### src/rtl/branch_resolve_if.sv
// ---------------------------------------------------------------------------
// branch_resolve_if
//   Bundles the fetch-side push channel, the EX resolve channel and the
//   predictor update / redirect outputs of branch_resolve.
//
//   Handshake: a push transfers on a rising clk edge where push_valid=1 and
//   push_ready=1; a push with push_ready=0 is dropped, not held. res_valid
//   has no ready: it always refers to the oldest outstanding branch and is
//   consumed on the edge it is sampled. record_we and redirect are
//   single-cycle pulses.
//
//   Modports:
//     master : fetch/EX side (drives push_* and res_*)
//     slave  : branch_resolve (drives push_ready, record_*, redirect*)
//   dbg_state exposes the resolver FSM (0 = NORMAL, 1 = FLUSH).
// ---------------------------------------------------------------------------
interface branch_resolve_if #(
    parameter int PC_W = 32
);
    logic            push_valid;
    logic [PC_W-1:0] push_pc;
    logic            push_taken;
    logic [PC_W-1:0] push_target;
    logic            push_ready;

    logic            res_valid;
    logic            res_taken;
    logic [PC_W-1:0] res_target;

    logic            record_we;
    logic [4:0]      record_pc;
    logic            record_data;
    logic            redirect;
    logic [PC_W-1:0] redirect_pc;
    logic            dbg_state;

    modport master (
        output push_valid, push_pc, push_taken, push_target,
        output res_valid, res_taken, res_target,
        input  push_ready, record_we, record_pc, record_data,
        input  redirect, redirect_pc, dbg_state
    );

    modport slave (
        input  push_valid, push_pc, push_taken, push_target,
        input  res_valid, res_taken, res_target,
        output push_ready, record_we, record_pc, record_data,
        output redirect, redirect_pc, dbg_state
    );
endinterface

### src/rtl/branch_resolve.sv
// ---------------------------------------------------------------------------
// branch_resolve
//   Keeps an in-order queue of predictions issued at fetch. When EX resolves
//   the oldest branch, the actual outcome is compared with the prediction,
//   the predictor update port is driven and, on a mispredict, fetch is
//   redirected and all younger (wrong-path) entries are flushed.
//
//   Ports:
//     clk, rstn         clock, synchronous active-low reset
//     bus (slave)       push channel, resolve channel, record/redirect outputs
//     branch_cnt        resolved branches, saturating at 16'hFFFF
//     mispred_cnt       mispredictions, saturating at 16'hFFFF
//     err               sticky: resolve seen while queue empty
// ---------------------------------------------------------------------------
module branch_resolve #(
    parameter int DEPTH = 4,
    parameter int PC_W  = 32
) (
    input  logic              clk,
    input  logic              rstn,
    branch_resolve_if.slave   bus,
    output logic [15:0]       branch_cnt,
    output logic [15:0]       mispred_cnt,
    output logic              err
);
    localparam int             PTR_W    = $clog2(DEPTH);
    localparam logic [PTR_W:0] FULL_CNT = (PTR_W+1)'(DEPTH);

    typedef enum logic {
        ST_NORMAL = 1'b0,
        ST_FLUSH  = 1'b1
    } state_t;

    // Queue storage
    logic [PC_W-1:0]  r_pc_q     [DEPTH];
    logic             r_taken_q  [DEPTH];
    logic [PC_W-1:0]  r_target_q [DEPTH];

    state_t           r_state;
    logic [PTR_W-1:0] r_wr_ptr;
    logic [PTR_W-1:0] r_rd_ptr;
    logic [PTR_W:0]   r_count;

    logic             r_record_we;
    logic [4:0]       r_record_pc;
    logic             r_record_data;
    logic             r_redirect;
    logic [PC_W-1:0]  r_redirect_pc;
    logic [15:0]      r_branch_cnt;
    logic [15:0]      r_mispred_cnt;
    logic             r_err;

    logic [PC_W-1:0]  w_head_pc;
    logic             w_head_taken;
    logic [PC_W-1:0]  w_head_target;
    logic             w_push_ready;
    logic             w_do_res;
    logic             w_mispred;
    logic             w_do_push;
    logic             w_res_empty;

    assign w_head_pc     = r_pc_q[r_rd_ptr];
    assign w_head_taken  = r_taken_q[r_rd_ptr];
    assign w_head_target = r_target_q[r_rd_ptr];

    // Readiness uses the pre-edge count only: a full queue refuses a push
    // even when a same-cycle resolve is freeing a slot.
    assign w_push_ready = (r_count != FULL_CNT) && (r_state == ST_NORMAL);
    assign w_do_res     = bus.res_valid && (r_state == ST_NORMAL) && (r_count != '0);
    assign w_res_empty  = bus.res_valid && (r_state == ST_NORMAL) && (r_count == '0);

    // Target only matters when the branch is actually taken.
    assign w_mispred = w_do_res &&
                       ((bus.res_taken != w_head_taken) ||
                        (bus.res_taken && (bus.res_target != w_head_target)));

    // A push arriving with a mispredict is on the wrong path: discard it.
    assign w_do_push = bus.push_valid && w_push_ready && !w_mispred;

    always_ff @(posedge clk) begin
        if (rstn && w_do_push) begin
            r_pc_q[r_wr_ptr]     <= bus.push_pc;
            r_taken_q[r_wr_ptr]  <= bus.push_taken;
            r_target_q[r_wr_ptr] <= bus.push_target;
        end
    end

    always_ff @(posedge clk) begin
        if (!rstn) begin
            r_state       <= ST_NORMAL;
            r_wr_ptr      <= '0;
            r_rd_ptr      <= '0;
            r_count       <= '0;
            r_record_we   <= 1'b0;
            r_record_pc   <= '0;
            r_record_data <= 1'b0;
            r_redirect    <= 1'b0;
            r_redirect_pc <= '0;
            r_branch_cnt  <= '0;
            r_mispred_cnt <= '0;
            r_err         <= 1'b0;
        end else begin
            r_record_we <= w_do_res;
            r_redirect  <= w_mispred;

            if (w_do_res) begin
                r_record_pc   <= w_head_pc[6:2];
                r_record_data <= bus.res_taken;
                if (r_branch_cnt != 16'hFFFF) begin
                    r_branch_cnt <= r_branch_cnt + 16'd1;
                end
            end

            if (w_mispred) begin
                r_redirect_pc <= bus.res_taken ? bus.res_target
                                               : w_head_pc + PC_W'(4);
                if (r_mispred_cnt != 16'hFFFF) begin
                    r_mispred_cnt <= r_mispred_cnt + 16'd1;
                end
            end

            if (w_res_empty) begin
                r_err <= 1'b1;
            end

            case (r_state)
                ST_NORMAL: begin
                    if (w_mispred) begin
                        // Drop every entry younger than the mispredicted one.
                        r_state  <= ST_FLUSH;
                        r_rd_ptr <= r_wr_ptr;
                        r_count  <= '0;
                    end else begin
                        if (w_do_push) begin
                            r_wr_ptr <= r_wr_ptr + PTR_W'(1);
                        end
                        if (w_do_res) begin
                            r_rd_ptr <= r_rd_ptr + PTR_W'(1);
                        end
                        if (w_do_push && !w_do_res) begin
                            r_count <= r_count + (PTR_W+1)'(1);
                        end else if (!w_do_push && w_do_res) begin
                            r_count <= r_count - (PTR_W+1)'(1);
                        end
                    end
                end
                ST_FLUSH: begin
                    r_state <= ST_NORMAL;
                end
                default: begin
                    r_state <= ST_NORMAL;
                end
            endcase
        end
    end

    assign bus.push_ready  = w_push_ready;
    assign bus.record_we   = r_record_we;
    assign bus.record_pc   = r_record_pc;
    assign bus.record_data = r_record_data;
    assign bus.redirect    = r_redirect;
    assign bus.redirect_pc = r_redirect_pc;
    assign bus.dbg_state   = r_state;

    assign branch_cnt  = r_branch_cnt;
    assign mispred_cnt = r_mispred_cnt;
    assign err         = r_err;
endmodule

### src/flat_wrapper.sv
// flat-port wrapper written by rule: the top's interface ports become plain ports
module branch_resolve_flat 
#(
    parameter int DEPTH = 4,
    parameter int PC_W  = 32
)
  (clk, rstn, branch_cnt, mispred_cnt, err, bus_push_valid, bus_push_pc, bus_push_taken, bus_push_target, bus_res_valid, bus_res_taken, bus_res_target, bus_push_ready, bus_record_we, bus_record_pc, bus_record_data, bus_redirect, bus_redirect_pc, bus_dbg_state);
  branch_resolve_if #(.PC_W(PC_W)) bus_i ();
  input  logic clk;
  input  logic rstn;
  output logic [15:0] branch_cnt;
  output logic [15:0] mispred_cnt;
  output logic err;
  input wire logic [$bits(bus_i.push_valid)-1:0] bus_push_valid;
  input wire logic [$bits(bus_i.push_pc)-1:0] bus_push_pc;
  input wire logic [$bits(bus_i.push_taken)-1:0] bus_push_taken;
  input wire logic [$bits(bus_i.push_target)-1:0] bus_push_target;
  input wire logic [$bits(bus_i.res_valid)-1:0] bus_res_valid;
  input wire logic [$bits(bus_i.res_taken)-1:0] bus_res_taken;
  input wire logic [$bits(bus_i.res_target)-1:0] bus_res_target;
  output wire logic [$bits(bus_i.push_ready)-1:0] bus_push_ready;
  output wire logic [$bits(bus_i.record_we)-1:0] bus_record_we;
  output wire logic [$bits(bus_i.record_pc)-1:0] bus_record_pc;
  output wire logic [$bits(bus_i.record_data)-1:0] bus_record_data;
  output wire logic [$bits(bus_i.redirect)-1:0] bus_redirect;
  output wire logic [$bits(bus_i.redirect_pc)-1:0] bus_redirect_pc;
  output wire logic [$bits(bus_i.dbg_state)-1:0] bus_dbg_state;
  assign bus_i.push_valid = bus_push_valid;
  assign bus_i.push_pc = bus_push_pc;
  assign bus_i.push_taken = bus_push_taken;
  assign bus_i.push_target = bus_push_target;
  assign bus_i.res_valid = bus_res_valid;
  assign bus_i.res_taken = bus_res_taken;
  assign bus_i.res_target = bus_res_target;
  assign bus_push_ready = bus_i.push_ready;
  assign bus_record_we = bus_i.record_we;
  assign bus_record_pc = bus_i.record_pc;
  assign bus_record_data = bus_i.record_data;
  assign bus_redirect = bus_i.redirect;
  assign bus_redirect_pc = bus_i.redirect_pc;
  assign bus_dbg_state = bus_i.dbg_state;
  branch_resolve #(.DEPTH(DEPTH), .PC_W(PC_W)) u_core (.clk(clk), .rstn(rstn), .bus(bus_i), .branch_cnt(branch_cnt), .mispred_cnt(mispred_cnt), .err(err));
endmodule
### config.mk
export PLATFORM = ihp-sg13g2
export DESIGN_NAME = branch_resolve_flat
export DESIGN_NICKNAME = d
export VERILOG_FILES = /design/src/rtl/branch_resolve_if.sv /design/src/rtl/branch_resolve.sv /design/src/flat_wrapper.sv
export SDC_FILE = /design/constraint.sdc
export NUM_CORES = 1
export LEC_CHECK = 0
export ABC_AREA = 1
export BUFFER_PORTS_ARGS = -buffer_cell sg13g2_buf_1
export CORE_ASPECT_RATIO = 0.5
export CORE_MARGIN = 20
export CORE_UTILIZATION = 50
export CTS_BUF_LIST = sg13g2_buf_2 sg13g2_buf_4 sg13g2_buf_8
export CTS_CLUSTER_SIZE = 8
export DETAILED_ROUTE_END_ITERATION = 16
export GPL_TIMING_DRIVEN = 0
export PLACE_DENSITY = 0.79
export RECOVER_POWER = 25
export SYNTH_ARGS = -nofsm -noshare
export SYNTH_HDL_FRONTEND = slang
export SYNTH_SLANG_ARGS = --single-unit
### constraint.sdc
create_clock -name clk -period 4 [get_ports clk]
set_input_delay 0.2 -clock clk [delete_from_list [all_inputs] [get_ports clk]]
set_output_delay 0.2 -clock clk [all_outputs]
set_load 0.05 [all_outputs]
==> metrics.md, run 1 <==
| Metric | Value |
|---|---|
| Reg-to-Reg End | `u_core.bus.redirect_pc[30]` |
| Setup violators final | `0` |
| Final hold vios | `0` |
| Tot Pwr | `between 10000 and 15000 uW` |
| Max-slew violations | `0` |
| Critical path peak fanout | `8` |
| Peak supply drop | `11460 uV` |
| DR iter-0 viols | `1052` |
| Ys Warns | `1` |
| Crit path DAT | `3.99 ns` |
| Delay-heaviest family, CP | `buffers and inverters` |
| Critical Path RT | `4.19 ns` |
| Net Sw Power | `3413 uW` |
| Max-fanout violation count | `0` |
| Core Area | `about 60000 um^2` |
| Final Skew | `around 0.013 ns` |
| Sw Ratio | `0.2885` |
| CTS buffer count | `52` |
| Most common cell in the netlist | `nand2_1` |
| Drt via density | `5.800` |
| Die area | `between 80000 and 90000 um^2` |
| Aggregate global routing overflow | `0` |
| Top cells by area, synth | `dfrbpq_1, o21ai_1, nand2_1, a21oi_1, inv_1` |
| Post-synthesis sequential area ratio | `0.5538` |
| Flop2flop setup slack | `approximately 0.20 ns` |
| Hold buffers post-CTS | `0` |
| Gate Count Post-Synth | `just under 2000` |
| Detailed Routing Iterations Pass 1 | `5` |
| Post-DRT Antenna Nets | `0` |
| Final net count | `between 2000 and 3000` |
| Fmax | `263.3 MHz` |
| Number of remaining DRC errors | `0` |
| Minimum clock period | `3.798 ns` |
| Well-tap cell count | `0` |
| Total vias in the final route | `15522` |
| Area share of the largest cell type after synthesis | `0.5538` |
| Netlist cell types | `33` |
| Largest net degree at the start of global routing | `9` |
| Hold-critical path endpoint | `u_core.err` |
| Worst slew margin | `0.8483` |
| Die Width | `388.4 um` |
| Clock network fraction of total power | `0.164` |
| Critical path buffers and inverters | `17` |
| Worst setup SP type | `register` |
| Status | `completed` |
| Leakage power total | `approximately 1.6 uW` |
| Internal | `8419 uW` |
| Clock Latency Late Sink | `0.31 ns` |
| Syn Area/Cell | `15.32 um^2` |
| Worst hold path class | `in -> reg` |
| Worst Setup Path Type | `reg -> reg` |
| Metal3 WL | `between 30000 and 40000 um` |
| Initial antenna violation count | `0` |
| Final design utilization | `0.6147` |
| Row count | `45` |
| TritonCTS clock tree | `done` |
| DP HPWL | `61720 um` |
| Seq cells post-synth | `343` |
| Worst-path cell chain | `buf_16, buf_4, buf_8, buf_1, buf_2, buf_2, buf_1, buf_1, buf_1, buf_2, buf_1, buf_1, buf_1, buf_1, buf_1, buf_2, a21oi_1, o21ai_1, nand2_1, inv_1, nand4_1, nand2_1, nand2b_1, a21oi_1` |
| Vias in the first global route | `15320` |
| Max Cap Viol | `0` |
| Starting Density | `0.5126` |
| Dominant cell type by area after synthesis | `dfrbpq_1` |
| Logic pwr share | `0.265` |
| Number of port buffers | `174` |
| Syn Std Cell Area | `30340 um^2` |
| Avg WL per Cell | `approximately 29 um` |
| Number of fill cells | `3113` |
| Die Span Y | `between 200 and 250 um` |
| GP Congestion | `between 0.4 and 0.5` |
| Final period util | `0.9495` |
| Sink Count | `343` |
| First-pass GRT wire length | `between 100000 and 150000 um` |
| Routed WL | `77620 um` |
| Hold Path Origin | `bus_res_valid` |
| Ports | `between 150 and 200` |
| H-tree depth | `3` |
| Gr usage total | `0.1201` |
| Longest Clk Path Bufs | `3` |
| WHS Path Cells | `3` |
| Most frequent CP cell | `buf_1` |
| Top Layer Used | `Metal5` |
| Pwr Density | `between 300 and 400 nW/um^2` |
| N_diodes | `0` |
| Most frequently used flop master after synthesis | `dfrbpq_1` |
| Layout cell share with drive strength beyond 1 | `0.05867` |
| Sequential power share | `0.572` |
| Clock slew at reported path FFs | `about 0.03 ns` |
| CTS root buf | `buf_8` |
| Slew @ Worst Pin | `approximately 0.38 ns` |
| Slowest stage delay, CP | `0.24 ns` |
| Critical-path top delay cell | `nand4_1` |
| Synth cell count leaders | `nand2_1, o21ai_1, dfrbpq_1` |
| Wl on Metal2 | `38050 um` |
| CP endpoint kind | `register` |
| Layout area overhead | `19.93%` |
| Worst reg2reg path depth | `24` |
| RSZ-0062 raised after global routing | `false` |
| WL Metal4 | `approximately 4900 um` |
## metal layers
metal,GRT usage,up-vias
Metal1,-,7788
Metal2,0.2896,7085
Metal3,0.1955,636
Metal4,0.005346,13
Metal5,0,-
## worst max path at each step
stage,start,endpoint,slack (ns),depth (start not counted)
after global routing,register,u_core.bus.redirect_pc[30],0.03,24
after floorplan,register,u_core.bus.redirect_pc[28],1.70,20
final,register,u_core.bus.redirect_pc[30],0.20,24
after global placement,register,u_core.r_pc_q[3][8],0.65,20
after detailed placement,register,u_core.r_pc_q[0][3],-0.54,25
after CTS,register,u_core.r_pc_q[0][3],0.0008,24
## timing repair
| item | 4_1_cts | 5_1_grt |
|---|---|---|
| cloned | 0 | 0 |
| setup buffers | 0 | 3 |
| gates resized for setup | 11 | 19 |
| setup endpoints to repair | 268 | 213 |
| hold endpoints to repair | 0 | 0 |
| pin swaps | 0 | 3 |
## cell usage in the layout (no fill, tap or decap)
master / netlist / layout
nor2b_1: 22 / 22
or4_1: 1 / 1
nor3_1: 42 / 42
nor3_2: 3 / 3
inv_16: 1 / 1
a22oi_1: 18 / 18
xor2_1: 6 / 6
inv_2: 1 / 1
tiehi: 1 / 343
nand3_1: 59 / 59
dfrbpq_1: 343 / 343
nand2_1: 456 / 455
a221oi_1: 2 / 2
buf_4: 1 / 5
nor2_2: 5 / 5
nand3b_1: 1 / 1
o21ai_1: 380 / 380
nand2_2: 7 / 8
buf_16: 2 / 2
nor4_1: 3 / 3
and2_1: 7 / 7
mux2_1: 3 / 3
buf_1: 69 / 338
buf_8: 1 / 58
nand2b_1: 21 / 21
xnor2_1: 27 / 27
and3_1: 1 / 1
nor2_1: 83 / 83
inv_1: 199 / 200
a21oi_1: 136 / 136
a21o_1: 14 / 14
nand4_1: 14 / 14
buf_2: 52 / 74
## worst reg2reg max path: stages (launching register included)
cell and delay [ns]:
dfrbpq_1 0.21, buf_16 0.09, buf_4 0.15, buf_8 0.11, buf_1 0.18, buf_2 0.16, buf_2 0.20, buf_1 0.18
buf_1 0.20, buf_1 0.16, buf_2 0.16, buf_1 0.13, buf_1 0.18, buf_1 0.15, buf_1 0.20, buf_1 0.20
buf_2 0.20, a21oi_1 0.09, o21ai_1 0.06, nand2_1 0.09, inv_1 0.07, nand4_1 0.24, nand2_1 0.10, nand2b_1 0.12
a21oi_1 0.07
## area by class of cell
| class | instances | area [um^2] | area share |
|---|---|---|---|
| tie | 343 | 2489 | 0.06842 |
| clock inverter | 1 | 5.443 | 0.0001496 |
| inverter | 201 | 1125 | 0.03092 |
| clock buffer | 57 | 1344 | 0.03695 |
| timing repair buffer | 296 | 2217 | 0.06094 |
| sequential | 343 | 16800 | 0.4618 |
| buffer | 124 | 1094 | 0.03007 |
| multi-input combinational | 1311 | 11310 | 0.3108 |
## flip-flops by register name (all words and copies together) (netlist names), 2 cells and up, named ones only
name                    count
u_core.r_pc_q             128
u_core.r_target_q         128
u_core.bus.redirect_pc     32
u_core.branch_cnt          16
u_core.mispred_cnt         16
u_core.bus.record_pc        5
u_core.r_taken_q            4
u_core.r_count              3
u_core.r_rd_ptr             2
u_core.r_wr_ptr             2
## cell families after synthesis
family / after synthesis / synth area share
simple gates: 725 / 0.1874
compound gates: 550 / 0.1675
flops: 343 / 0.5538
buf+inv: 326 / 0.07338
xor+xnor: 33 / 0.01579
mux: 3 / 0.001794
other cells: 1 / 0.0002392
## metrics by stage
stage / TNS, ns / instances / setup slack, ns / hold WS, ns / area, um^2
after global routing: 0 / 2676 / 0.02742 / 0.07428 / 36390
after global placement: 0 / 2497 / 0.6543 / 0.2770 / 34090
after floorplan: 0 / 2323 / 1.701 / 0.2657 / 32820
after detailed placement: -91.04 / 2616 / -0.5358 / 0.2813 / 34950
final: 0 / 2676 / 0.2019 / 0.1067 / 36390
after CTS: 0 / 2673 / 0.0008460 / 0.06743 / 36310
## power groups by stage
stage / Combinational (uW) / Clock (uW) / Sequential [uW]
3_3_place_gp: 2800 / 0 / 6760
4_1_cts: 3050 / 1940 / 6750
2_1_floorplan: 1850 / 0 / 6850
5_1_grt: 3440 / 2060 / 6830
3_5_place_dp: 3030 / 0 / 6790
6_report: 3130 / 1940 / 6760
Note: power is estimated with default switching activity, not from simulation.
==> inputs of run 2 (changes only) <==
--- a/config.mk
+++ b/config.mk
@@ -14,7 +14,7 @@
 export CTS_CLUSTER_SIZE = 8
 export DETAILED_ROUTE_END_ITERATION = 16
 export GPL_TIMING_DRIVEN = 0
-export PLACE_DENSITY = 0.79
+export PLACE_DENSITY = 0.82
 export RECOVER_POWER = 25
 export SYNTH_ARGS = -nofsm -noshare
 export SYNTH_HDL_FRONTEND = slang
==> constraint.sdc (replaced) <==
create_clock -name clk -period 3.1 [get_ports clk]
set_input_delay 0.155 -clock clk [delete_from_list [all_inputs] [get_ports clk]]
set_output_delay 0.155 -clock clk [all_outputs]
set_load 0.05 [all_outputs]
==> run 2 against run 1 <==
  * Sequential cell count unchanged
  * Clock-buffer cell count unchanged
  * Total power up 33%
  * Die area unchanged
==> metrics.md, run 2 (synthesized netlist as in run 1, its figures left out) <==
| Metric | Value |
|---|---|
| Status | `completed` |
| Avg WL per Cell | `30.14 um` |
| Finished layout cell area | `37700 um^2` |
| DR iter-0 viols | `around 1400` |
| Number of remaining DRC errors | `0` |
| Crit path DAT | `3.29 ns` |
| N_diodes | `0` |
| Final net count | `2798` |
| Routed WL | `81390 um` |
| Clock slew at reported path FFs | `~0.030 ns` |
| Layout area overhead | `24.27%` |
| Multi-input gate area | `11440 um^2` |
| GP Congestion | `0.4785` |
| Max Cap Viol | `0` |
| Post-DRT Antenna Nets | `0` |
| CTS buffer count | `52` |
| Final period util | `0.9989` |
| Total vias in the final route | `approximately 16000` |
| Seq. cell area | `16810 um^2` |
| Worst slew margin | `0.8610` |
| Placed cell area | `34950 um^2` |
| Peak supply drop | `13390 uV` |
| Die Span Y | `between 200 and 250 um` |
| Fmax | `322.9 MHz` |
| Gr usage total | `0.1229` |
| Pwr Density | `417.4 nW/um^2` |
| Number of fill cells | `2891` |
| Leakage power total | `1.573 uW` |
| Most common cell after layout, fill and taps aside | `nand2_1` |
| Die area | `83180 um^2` |
| Core Area | `59190 um^2` |
| Critical Path RT | `between 3 and 4 ns` |
| WHS | `between 0.06 and 0.07 ns` |
| Critical path peak fanout | `8` |
| Place WS | `-1.474 ns` |
| Most frequent cells in the layout | `nand2_1, o21ai_1, tiehi, dfrbpq_1, buf_1` |
| Vias in the first global route | `15469` |
| CP endpoint kind | `register` |
| Clock Latency Late Sink | `0.31 ns` |
| Sink Count | `343` |
| DP HPWL | `61980 um` |
| Worst hold path class | `in -> reg` |
| Setup violators final | `0` |
| CTS root buf | `buf_8` |
| Worst reg2reg path depth | `22` |
| Flop2flop setup slack | `about 0.0035 ns` |
| Ports | `roughly 180` |
| Reg-to-Reg End | `u_core.bus.redirect_pc[23]` |
| Detailed Routing Iterations Pass 1 | `5` |
| Final Skew | `~0.014 ns` |
| Worst Setup Path Type | `reg -> reg` |
| Drt via density | `6.049` |
| CP endpoint | `u_core.bus.redirect_pc[23]` |
| Max-slew violations | `0` |
| Well-tap cell count | `0` |
| Slew @ Worst Pin | `0.3485 ns` |
| First-pass GRT wire length | `116700 um` |
| Longest Clk Path Bufs | `3` |
| Die Width | `388.4 um` |
| Row count | `45` |
| Worst setup SP type | `register` |
| Max-fanout violation count | `0` |
| Layout cell share with drive strength beyond 1 | `0.09963` |
| WHS Path Cells | `3` |
| Initial antenna violation count | `0` |
| TritonCTS clock tree | `done` |
| H-tree depth | `3` |
| Hold buffers post-CTS | `0` |
| Starting Density | `0.5126` |
| Final setup margin | `0.003487 ns` |
| Final design utilization | `0.6369` |
| Aggregate global routing overflow | `0` |
| Final hold vios | `0` |
| Largest net degree at the start of global routing | `9` |
| Number of port buffers | `174` |
| Minimum clock period | `between 3 and 4 ns` |
==> run 2: layer usage <==
layer   track usage  up-vias  routed length [um]
Metal4     0.008378       47                8121
Metal1            -     7837                   -
Metal2       0.3017     7392               38760
Metal3       0.1937     1057               34050
Metal5            0        -                 454
==> run 2: cell type report <==
type	count	share of cell area
flip-flops and latches	343	0.4457
multi-input cells	1311	0.3035
repair buffers	320	0.08210
tie cells	343	0.06603
plain buffers	124	0.03696
clock buffers	57	0.03566
inverters	201	0.02988
clock inverters	1	0.0001444
==> run 2: what timing repair did <==
item                       4_1_cts  5_1_grt
pin swaps                       14       35
setup endpoints to repair      319      283
setup buffers                   12       15
gates resized for setup        145      109
==> run 2: power by group <==
group	internal (uW)	switching, uW
clock network	1350	1140
logic	1620	2870
registers	8190	561
total	11200	4570
==> run 2: critical path, stage by stage, from the launching register on <==
cell and delay (ns):
dfrbpq_2 0.20, buf_16 0.08, buf_8 0.09, inv_16 0.03, buf_16 0.06, buf_4 0.13, buf_4 0.13, buf_4 0.15
buf_2 0.13, buf_2 0.15, buf_2 0.13, buf_4 0.13, buf_2 0.11, buf_4 0.13, nand2_1 0.07, a22oi_1 0.18
nand4_1 0.24, buf_1 0.14, nor2_2 0.08, buf_1 0.13, nand4_1 0.17, a21oi_1 0.25, o21ai_1 0.09
==> run 2: worst min path at each step <==
stage	startpoint	endpoint	slack, ns
floorplan	u_core.r_target_q[3][11]	u_core.r_target_q[3][11]	0.27
global placement	u_core.r_target_q[3][3]	u_core.r_target_q[3][3]	0.28
detailed placement	u_core.r_target_q[3][11]	u_core.r_target_q[3][11]	0.28
CTS	bus_res_valid	u_core.err	0.03
global route	bus_res_valid	u_core.err	0.02
finish	bus_res_valid	u_core.err	0.06
==> run 2: per-stage QoR <==
stage,cells,setup TNS (ns),total power [uW]
3_3_place_gp,2497,-34.38,12290
5_1_grt,2700,-0.7666,16340
3_5_place_dp,2616,-380.21,12660
6_report,2700,0,15740
4_1_cts,2685,0,15300
2_1_floorplan,2323,0,11230
==> inputs of run 3 (changes only) <==
--- a/config.mk
+++ b/config.mk
@@ -9,12 +9,12 @@
 export BUFFER_PORTS_ARGS = -buffer_cell sg13g2_buf_1
 export CORE_ASPECT_RATIO = 0.5
 export CORE_MARGIN = 20
-export CORE_UTILIZATION = 50
+export CORE_UTILIZATION = 35
 export CTS_BUF_LIST = sg13g2_buf_2 sg13g2_buf_4 sg13g2_buf_8
 export CTS_CLUSTER_SIZE = 8
 export DETAILED_ROUTE_END_ITERATION = 16
 export GPL_TIMING_DRIVEN = 0
-export PLACE_DENSITY = 0.82
+export PLACE_DENSITY = 0.63
 export RECOVER_POWER = 25
 export SYNTH_ARGS = -nofsm -noshare
 export SYNTH_HDL_FRONTEND = slang
==> run 3 against run 2 <==
  * Via count is 5.7% lower
  * Critical path depth fell by 1
  * Clock-buffer cell count did not move
  * Global-route usage down 3.0 points
  * Clock power about the same
  * Core utilization is 19 points lower
  * Worst hold slack lost 0.0070 ns
  * Combinational power shrank 2%
  * Non-clock buffer count decreased by 8
  * Sequential cell count unchanged
  * Clock skew fell by 0.0042 ns
  * Wire length grew 2.5%
  * Critical endpoint is now u_core.r_target_q[2][20]
==> metrics.md, run 3 (synthesized netlist as in run 1, its figures left out) <==
| Metric | Value |
|---|---|
| Largest net degree at the start of global routing | `9` |
| TritonCTS clock tree | `done` |
| Net Sw Power | `4489 uW` |
| Critical path peak fanout | `8` |
| Hold-critical path endpoint | `u_core.err` |
| CTS root buf | `buf_8` |
| Avg WL per Cell | `between 30 and 40 um` |
| Clock Latency Late Sink | `0.31 ns` |
| Pwr Density | `415.4 nW/um^2` |
| Max Cap Viol | `0` |
| Slew @ Worst Pin | `roughly 0.36 ns` |
| Drt via density | `5.724` |
| Total vias in the final route | `~15000` |
| Longest Clk Path Bufs | `3` |
| GP Congestion | `0.4823` |
| Max-fanout violation count | `0` |
| N_diodes | `0` |
| DP Cell Count | `2616` |
| Detailed Routing Iterations Pass 1 | `5` |
| Number of port buffers | `174` |
| Leakage power total | `approximately 3.1 uW` |
| Clock slew at reported path FFs | `0.04 ns` |
| Status | `completed` |
| Worst hold path class | `in -> reg` |
| Internal | `11140 uW` |
| Routed WL | `83450 um` |
| DR iter-0 viols | `995` |
| Die Span Y | `248.2 um` |
| Logic pwr share | `0.281` |
| H-tree depth | `3` |
| Sequential power share | `0.558` |
| Worst reg2reg path depth | `21` |
| Initial antenna violation count | `0` |
| Worst setup SP type | `register` |
| Final hold vios | `0` |
| Ports | `roughly 180` |
| Critical Path RT | `3.27 ns` |
| Number of remaining DRC errors | `0` |
| CTS buffer count | `52` |
| Non-filler instance count after layout | `2692` |
| Layout cell share with drive strength beyond 1 | `0.09918` |
| Final Skew | `0.01004 ns` |
| Worst slew margin | `0.8545` |
| Worst Setup Path Type | `reg -> reg` |
| Hold buffers post-CTS | `0` |
| Aggregate global routing overflow | `0` |
| Core Area | `roughly 85000 um^2` |
| Layout area overhead | `24.01%` |
| Die Width | `456.4 um` |
| Post-DRT Antenna Nets | `0` |
| CP endpoint kind | `register` |
| Most frequent cells in the layout | `nand2_1, o21ai_1, tiehi, dfrbpq_1, buf_1` |
| Final period util | `0.9651` |
| Fmax | `334.3 MHz` |
| Final design utilization | `0.4429` |
| Max-slew violations | `0` |
| Gr usage total | `0.09320` |
| Minimum clock period | `roughly 3 ns` |
| Setup violators final | `0` |
| Final net count | `roughly 2800` |
| Hold Path Origin | `bus_res_valid` |
| Sw Ratio | `0.2872` |
| Peak supply drop | `around 24000 uV` |
| Starting Density | `0.3572` |
| First-pass GRT wire length | `119300 um` |
| Reg-to-Reg End | `u_core.r_target_q[2][20]` |
| Most common cell after layout, fill and taps aside | `nand2_1` |
| Sink Count | `between 300 and 400` |
| Vias in the first global route | `15333` |
| WHS Path Cells | `3` |
| Die area | `113300 um^2` |
| Row count | `54` |
| Crit path DAT | `between 3 and 4 ns` |
| DP HPWL | `65990 um` |
| Well-tap cell count | `0` |
| Flop2flop setup slack | `0.11 ns` |
| Clock network fraction of total power | `0.161` |
-- run 3: cell count changes in the layout (fill, tap and decap cells not counted) --
cell	previous run	this run
buf_2	67	60
nor4_1	0	1
buf_1	277	271
inv_4	0	1
nand2_2	21	20
buf_8	93	89
nor4_2	3	2
inv_2	2	3
buf_4	61	70
inv_1	199	197
nand2_1	442	443
-- run 3: layout make-up --
cell class | instances | area [um^2]
clock buffers | 57 | 1344
fillers | 5197 | 47320
tie cells | 343 | 2489
flip-flops and latches | 343 | 16810
plain buffers | 124 | 1321
clock inverters | 1 | 5.443
repair buffers | 312 | 3097
inverters | 201 | 1134
multi-input cells | 1311 | 11430
-- run 3: worst max path at each step --
| stage | start | to |
|---|---|---|
| floorplan | register | u_core.bus.redirect_pc[28] |
| global placement | register | u_core.bus.redirect_pc[29] |
| detailed placement | register | u_core.r_pc_q[0][10] |
| CTS | register | u_core.r_target_q[2][8] |
| global route | register | u_core.r_pc_q[0][16] |
| finish | register | u_core.r_target_q[2][20] |
-- run 3: layer usage --
| metal | share of wire | wire (um) | track usage |
|---|---|---|---|
| Metal2 | 0.50 | 42050 | 0.2236 |
| Metal3 | 0.45 | 37160 | 0.1531 |
| Metal4 | 0.050 | 4138 | 0.003606 |
| Metal5 | 0.0011 | 95 | 0 |
-- run 3: what timing repair did --
action                                  CTS  global route
pin swaps                                 6            31
resized for setup                       162           100
setup buffers                            12             7
endpoints found under the setup margin  319           291
-- run 3: power by group through the flow --
stage               registers, uW  clock network [uW]  logic [uW]
detailed placement           8770                   0        3940
CTS                          8710                2530        4140
floorplan                    8840                   0        2390
global placement             8740                   0        3690
finish                       8720                2510        4400
global route                 8820                2690        4820
-- run 3: worst max-delay path, stage by stage, from the launching register on --
cell and delay (ns):
dfrbpq_1 0.17, buf_4 0.09, inv_2 0.10, buf_2 0.13, buf_4 0.15, buf_2 0.15, buf_4 0.17, a21oi_1 0.06
a22oi_1 0.14, xnor2_1 0.11, nor4_2 0.16, nand3_1 0.14, or4_1 0.25, nand2_2 0.09, nand2_2 0.11, inv_2 0.06
nand4_1 0.10, buf_2 0.12, buf_4 0.10, buf_2 0.10, buf_1 0.19, o21ai_1 0.15
-- run 3: metrics by stage --
step	total power, uW	instance area, um^2	setup WS (ns)	TNS [ns]	hold WS (ns)
after global placement	12420	34090	-0.4490	-77.59	0.2769
final	15630	37630	0.1083	0	0.05516
after floorplan	11230	32820	0.8014	0	0.2657
after detailed placement	12700	34950	-1.540	-394.72	0.2795
after CTS	15380	36980	0.01168	0	0.01938
after global routing	16320	37630	-0.02497	-0.5544	0.02743
